[src/rtl/mem_arbiter.sv]
// Arbitrates instruction-fetch and data-memory requests onto one single-port RAM.
// Data requests win ties; exactly one RAM transaction is outstanding at a time.
module mem_arbiter (
  input  logic        clock,
  input  logic        reset,
  input  logic        if_req_valid,
  input  logic [63:0] if_req_addr,
  output logic        if_req_ready,
  output logic        if_rsp_valid,
  output logic [31:0] if_rsp_inst,
  input  logic        dm_req_valid,
  input  logic        dm_req_wen,
  input  logic [63:0] dm_req_addr,
  input  logic [63:0] dm_req_wdata,
  input  logic [7:0]  dm_req_wmask,
  output logic        dm_req_ready,
  output logic        dm_rsp_valid,
  output logic [63:0] dm_rsp_rdata,
  output logic        ram_req_valid,
  input  logic        ram_req_ready,
  output logic        ram_req_wen,
  output logic [63:0] ram_req_addr,
  output logic [63:0] ram_req_wdata,
  output logic [7:0]  ram_req_wmask,
  input  logic        ram_rsp_valid,
  input  logic [63:0] ram_rsp_rdata,
  output logic        busy,
  output logic [2:0]  fsm_state
);

  typedef enum logic [2:0] {
    IDLE   = 3'd0,
    REQ_I  = 3'd1,
    WAIT_I = 3'd2,
    REQ_D  = 3'd3,
    WAIT_D = 3'd4
  } state_t;

  state_t      state, state_next;
  logic [63:0] lat_addr;
  logic        lat_wen;
  logic [63:0] lat_wdata;
  logic [7:0]  lat_wmask;

  // Handshake: a request transfers on a rising edge where valid and ready are
  // both high; RAM responses carry no back-pressure and are sampled only in WAIT_x.
  assign dm_req_ready = (state == IDLE) && !reset;
  assign if_req_ready = (state == IDLE) && !reset && !dm_req_valid;
  assign busy         = (state != IDLE);
  assign fsm_state    = state;

  always_ff @(posedge clock) begin
    if (reset) state <= IDLE;
    else       state <= state_next;
  end

  always_comb begin
    state_next = state;
    case (state)
      IDLE: begin
        if (dm_req_valid)      state_next = REQ_D;
        else if (if_req_valid) state_next = REQ_I;
      end
      REQ_I:  if (ram_req_ready) state_next = WAIT_I;
      WAIT_I: if (ram_rsp_valid) state_next = IDLE;
      REQ_D:  if (ram_req_ready) state_next = WAIT_D;
      WAIT_D: if (ram_rsp_valid) state_next = IDLE;
      default: state_next = IDLE;
    endcase
  end

  always_ff @(posedge clock) begin
    if (reset) begin
      lat_addr  <= '0;
      lat_wen   <= 1'b0;
      lat_wdata <= '0;
      lat_wmask <= '0;
    end else if (state == IDLE) begin
      if (dm_req_valid) begin
        lat_addr  <= dm_req_addr;
        lat_wen   <= dm_req_wen;
        lat_wdata <= dm_req_wdata;
        lat_wmask <= dm_req_wmask;
      end else if (if_req_valid) begin
        lat_addr  <= if_req_addr;
        lat_wen   <= 1'b0;
        lat_wdata <= '0;
        lat_wmask <= '0;
      end
    end
  end

  always_comb begin
    ram_req_valid = 1'b0;
    ram_req_wen   = 1'b0;
    ram_req_addr  = '0;
    ram_req_wdata = '0;
    ram_req_wmask = '0;
    if (state == REQ_I) begin
      ram_req_valid = 1'b1;
      ram_req_addr  = {lat_addr[63:3], 3'b000};
    end else if (state == REQ_D) begin
      ram_req_valid = 1'b1;
      ram_req_wen   = lat_wen;
      ram_req_addr  = lat_addr;
      ram_req_wdata = lat_wdata;
      ram_req_wmask = lat_wmask;
    end
  end

  // Fetch returns the 32-bit half of the doubleword selected by address bit 2.
  always_ff @(posedge clock) begin
    if (reset) begin
      if_rsp_valid <= 1'b0;
      dm_rsp_valid <= 1'b0;
      if_rsp_inst  <= '0;
      dm_rsp_rdata <= '0;
    end else begin
      if_rsp_valid <= (state == WAIT_I) && ram_rsp_valid;
      dm_rsp_valid <= (state == WAIT_D) && ram_rsp_valid;
      if ((state == WAIT_I) && ram_rsp_valid)
        if_rsp_inst <= lat_addr[2] ? ram_rsp_rdata[63:32] : ram_rsp_rdata[31:0];
      if ((state == WAIT_D) && ram_rsp_valid)
        dm_rsp_rdata <= ram_rsp_rdata;
    end
  end

endmodule

[config.mk]
export PLATFORM = ihp-sg13g2
export DESIGN_NAME = mem_arbiter
export DESIGN_NICKNAME = d
export VERILOG_FILES = /design/src/rtl/mem_arbiter.sv
export SDC_FILE = /design/constraint.sdc
export NUM_CORES = 1
export LEC_CHECK = 0
export ABC_AREA = 1
export BUFFER_PORTS_ARGS = -buffer_cell sg13g2_buf_2
export CAP_MARGIN = 15
export CELL_PAD_IN_SITES_DETAIL_PLACEMENT = 2
export CELL_PAD_IN_SITES_GLOBAL_PLACEMENT = 2
export CORE_MARGIN = 20
export CORE_UTILIZATION = 25
export CTS_CLUSTER_DIAMETER = 150
export CTS_CLUSTER_SIZE = 4
export DETAILED_ROUTE_END_ITERATION = 10
export PLACE_DENSITY_LB_ADDON = 0.08
export SLEW_MARGIN = 20
export SYNTH_ARGS = -nofsm -noshare
export SYNTH_HDL_FRONTEND = slang
export SYNTH_SLANG_ARGS = --single-unit
[constraint.sdc]
create_clock -name clock -period 1.27 [get_ports clock]
set_input_delay 0.254 -clock clock [delete_from_list [all_inputs] [get_ports clock]]
set_output_delay 0.254 -clock clock [all_outputs]
set_load 0.02 [all_outputs]
# Word-level counts from Yosys, hierarchy flattened
# Index checks and enable logic that the tools add are counted.
[totals] reg_bits=238 inputBits=271 out_inout_bits=242 wordCells=54
[classes] eq_ne=8 muxes=25 reduce_logical=12
[ops] op="$mux W64" count=8
[ops] op="$mux W32" count=1
[ops] op="$mux W8" count=4
[ops] op="$mux W3" count=5
[ops] op="$pmux W3 S4" count=1
[ops] op="$eq A3 B2 Y1 const B" count=2
[ops] op="$mux W1" count=6
[ops] op="$logic_and A1 B1 Y1" count=4
[ops] op="$ne A2 B2 Y1 const B" count=2
[ops] op="$reduce_and A4 Y1" count=1
[ops] op="$eq A3 B1 Y1 const B" count=1
[ops] op="$eq A3 B3 Y1 const B" count=1
[ops] op="$logic_not A3 Y1" count=1
[ops] op="$ne A3 B3 Y1 const B" count=1
[ops] op="$reduce_bool A3 Y1" count=1
[ops] op="$logic_not A1 Y1" count=2
[ops] op="$ne A2 B1 Y1 const B" count=1
[ops] op="$reduce_and A2 Y1" count=1
[ops] op="$reduce_bool A2 Y1" count=1
[ops] op="$reduce_or A2 Y1" count=1

# Longest topological paths before layout
[logic_depth] depth_word=4 depth_mapped=10 mapped_depth_nobuf=7

# Least setup slack after synthesis
# Ideal clock, no wire load.
[synth_timing] path_kind="register to output" startpoint="register state[2] (netlist: fsm_state[2])" endpoint="output port ram_req_wdata[23]" arrival_time_ns=1.026 required_ns=1.016 setup_slack_ns=-0.010 stages_incl_launch_ff=11 path_buffers=5 path_cell_list="dfrbpq_1 -> buf_8 -> inv_1 -> nand2_1 -> buf_4 -> inv_2 -> nand2_1 -> buf_2 -> buf_4 -> buf_4 -> nor2b_1"
[synth_between] elab_chain_cells=3 word_cells_on_any_way=4 cone_classes="eq/ne: 2; mux: 2"
[synth_rtl] element="start: declaration" line_no="39" rtl="state_t state, state_next;"
[synth_rtl] element="start signal: assignment" line_no="54" rtl="else state <= state_next;"
[synth_rtl] element="$eq A3 B2 Y1" line_no="102" rtl="end else if (state == REQ_D) begin"
[synth_rtl] element="$mux W64" line_no="102"
[synth_rtl] element="$mux W64 *" line_no="99" rtl="if (state == REQ_I) begin"
[synth_rtl] element="end: declaration" line_no="23" rtl="output logic [63:0] ram_req_wdata,"
# Every way passes the cells marked *; elsewhere a longest branch is shown, timed or not.

# Worst setup path in the final report
[layout_timing] startpoint="register state[2] (netlist: fsm_state[2])" endpoint="register state[2] (netlist: fsm_state[2])"
[layout_between] elab_chain_cells=4 word_cells_on_any_way=12 cone_classes="eq/ne: 8; mux: 1; reduce/logical: 3"
[layout_rtl] element="$eq A3 B2 Y1 or $eq A3 B3 Y1 (tied branches)" line_no="59" rtl="case (state)"
[layout_rtl] element="$reduce_or A2 Y1 (no source line)"
[layout_rtl] element="$ne A2 B1 Y1 (no source line)"
[layout_rtl] element="$reduce_and A4 Y1 (no source line)"
# Several ways; a longest one is shown, not always the timed one.
# A chain may end at the register's enable or synchronous reset.

==> results.json <==
{
  "status": "finished with violations",
  "violations": "fanout limit, setup timing",
  "path_buf_inv": 9,
  "grt.metal4_usage_pct": 0,
  "drt_pass1_iterations": 4,
  "numCtsBuffers": 77,
  "synth-seq-cells": 238,
  "viasPerCell": 5.12,
  "fmax_mhz": 685,
  "setup_ws_ns": -0.190,
  "dieArea_um2": 111000,
  "grt_most_used_layer": "Metal2",
  "n_antenna_cell": 0,
  "yosysUniqueCellTypes": 22,
  "wl_per_cell_um": 33.6,
  "rsz0062_at_grt": "yes",
  "gr-usage-metal3_pct": 13.5,
  "initial_core_util_pct": 25.5,
  "gp_congestion": 0.587,
  "clock_path_buffers": 3,
  "critPathKind": "register to register",
  "cts.sinks": 238,
  "final.period_utilization_pct": 115,
  "ys_top_cells_by_area": "dfrbpq_1 54%, nor2b_1 10%, a21oi_1 9.4%",
  "port_buffers": 512,
  "cp.arrival_ns": 1.64,
  "fin_skew_ns": 0.00699,
  "setup_viol": 259,
  "grt-ovfl-total": 0,
  "critPathMaxFanout": 6,
  "drv_cap": 0,
  "ir_drop_mv": 42.0,
  "multiInputGateArea_um2": 8080,
  "dieHeight_um": 333,
  "totalPowerFinal_mw": 36.3,
  "slew_viol_final": 0,
  "grt_use_metal2_pct": 21.5,
  "grtUsageTotal_pct": 8.55,
  "ys_seq_area_share_pct": 54.4,
  "relSlewSlack_pct": 92.6,
  "grt_max_degree": 17,
  "worstPathRequired_ns": 1.45,
  "htreeDepth": 4,
  "critPathMaxStageDelay_ns": 0.20,
  "dp_hpwl_mm": 60.4,
  "antenna_found_initial": 0,
  "ant_nets": 0,
  "area_growth_pct": 64.8,
  "path_clk_slew_ns": 0.02,
  "grt_pass1_vias": 12898,
  "yosys_warnings": 1,
  "whs_ns": 0.150,
  "syn-instance-count": 1256,
  "rows": 76,
  "fp.dieW_um": 333,
  "syn_area_per_cell_um2": 17.1,
  "period_needed_ns": 1.46,
  "vias": 11437,
  "ioPinCount": 513,
  "crit_path_end_kind": "register",
  "cts_root_buf": "buf_16",
  "critPathLaunchType": "register",
  "drv_fanout": 1,
  "path_common_cell": "buf_1",
  "leakage_nw": 3300,
  "drive_gt1_share_pct": 40.3,
  "synth_largest_area_cell": "dfrbpq_1",
  "drc": 0,
  "holdBufCountCts": 0,
  "path_delay_family": "buffers and inverters",
  "grt_pass1_wl_mm": 106,
  "finalWirelength_mm": 75.0,
  "fill_cells": 5563,
  "detail_route.iter0.violations": 405,
  "slowest_stage": "dfrbpq_2",
  "synthesis.area_um2": 21400,
  "worst_pin_slew_ns": 0.186,
  "crit_chain": "buf_2, buf_8, nor3_2, buf_1, buf_1, buf_1, buf_2, buf_1, buf_1, buf_2, a21oi_2, nand3_1, nand2_1, nor2b_1",
  "taps": 0,
  "clk_latency_ns": 0.31,
  "min_path_type": "input pin to register",
  "cts_tree": "done",
  "final_nets": 2500,
  "seqCellArea_um2": 11700,
  "core_um2": 84000,
  "synth_top_area_share_pct": 54.4,
  "power_density_nw_per_um2": 1030,
  "hold_violations": 0
}
## cell usage in the layout, fill, tap and decap left out, drive strengths merged
master and count:
dfrbpq 238, nor2 82, nor3 3, buf 857, nand2b 1, a21oi 258
nand3 3, inv 72, nand2 10, tiehi 238, o21ai 161, nor2b 236
a22oi 73
## per-stage QoR
stage | std cells | TNS (ns) | worst slack [ns] | cell area, µm² | utilization (%)
after floorplan | 1493 | -0.388 | -0.00969 | 23200 | -
after global placement | 2093 | 0 | 0.0541 | 28400 | 33.8
after detailed placement | 2096 | -0.201 | -0.0586 | 28400 | 33.9
after CTS | 2219 | -18.74 | -0.172 | 33300 | 39.7
after global routing | 2232 | -48.50 | -0.298 | 35300 | 42.1
final | 2232 | -18.88 | -0.190 | 35300 | 42.1
## flip-flops by register name (all words and copies together), names as in the netlist
signal	cells
dm_rsp_rdata	64
lat_addr	64
lat_wdata	64
if_rsp_inst	32
lat_wmask	8
fsm_state	3
dm_rsp_valid	1
if_rsp_valid	1
lat_wen	1
## synth_stat cells (all sizes together)
| library cell | n |
|---|---|
| a21oi | 258 |
| dfrbpq | 238 |
| nor2b | 236 |
| o21ai | 161 |
| buf | 119 |
| nor2 | 82 |
| a22oi | 73 |
| inv | 71 |
| nand2 | 10 |
| nand3 | 3 |
| nor3 | 3 |
| nand2b | 1 |
| tiehi | 1 |
## cell families (layout without fill, tap and decap cells)
logic type	count (synthesis)	count (layout)	synth area share [%]
AOI/OAI and AO/OA	492	492	22.3
other	1	238	0.0339
DFF	238	238	54.4
buffers and inverters	190	929	9.80
and+or+nand+nor	335	335	13.4
## routing by layer
layer / wire length (µm) / share of wire [%] / up-vias
Metal5: 0 / 0 / -
Metal4: 859 / 1.1 / 0
Metal3: 31900 / 43 / 60
Metal2: 42200 / 56 / 5213
Metal1: - / - / 6164
## repair_timing
action                     4_1_cts  5_1_grt
gates cloned                     0        0
pin swaps                        2       14
setup buffers                   42       22
resized for setup              123      230
setup endpoints to repair      144      342
hold endpoints to repair         0        0
## worst paths after layout
kind,endpoint,cells after the start,start,slack (ns)
max,fsm_state[2]$_SDFFE_PP0P_,14,fsm_state[2]$_SDFFE_PP0P_,-0.19
min,lat_wdata[30]$_SDFFE_PP0P_,3,dm_req_wdata[30],0.15
max reg2reg,fsm_state[2]$_SDFFE_PP0P_,14,fsm_state[2]$_SDFFE_PP0P_,-0.19
min reg2reg,dm_rsp_rdata[4]$_SDFFE_PP0P_,2,dm_rsp_rdata[4]$_SDFFE_PP0P_,0.28
## where the power goes
group / internal (mW) / total [mW] / switching [mW]
clock network: 9.23 / 12.6 / 3.35
registers: 12.6 / 13.4 / 0.726
logic: 5.68 / 10.3 / 4.64
total: 27.5 / 36.3 / 8.72
## final cells by class
cell class,instances,area share [%]
clock buffers,81,10.4
clock inverters,1,0.0205
inverters,71,1.17
multi-input cells,827,22.9
flip-flops and latches,238,33.0
tie cells,238,4.89
repair buffers,776,27.6
## tightest hold or removal path: stages
cell and delay [ns]:
buf_2 0.06, a22oi_1 0.08, nor2_1 0.04
Power figures use the tool's default switching activity.
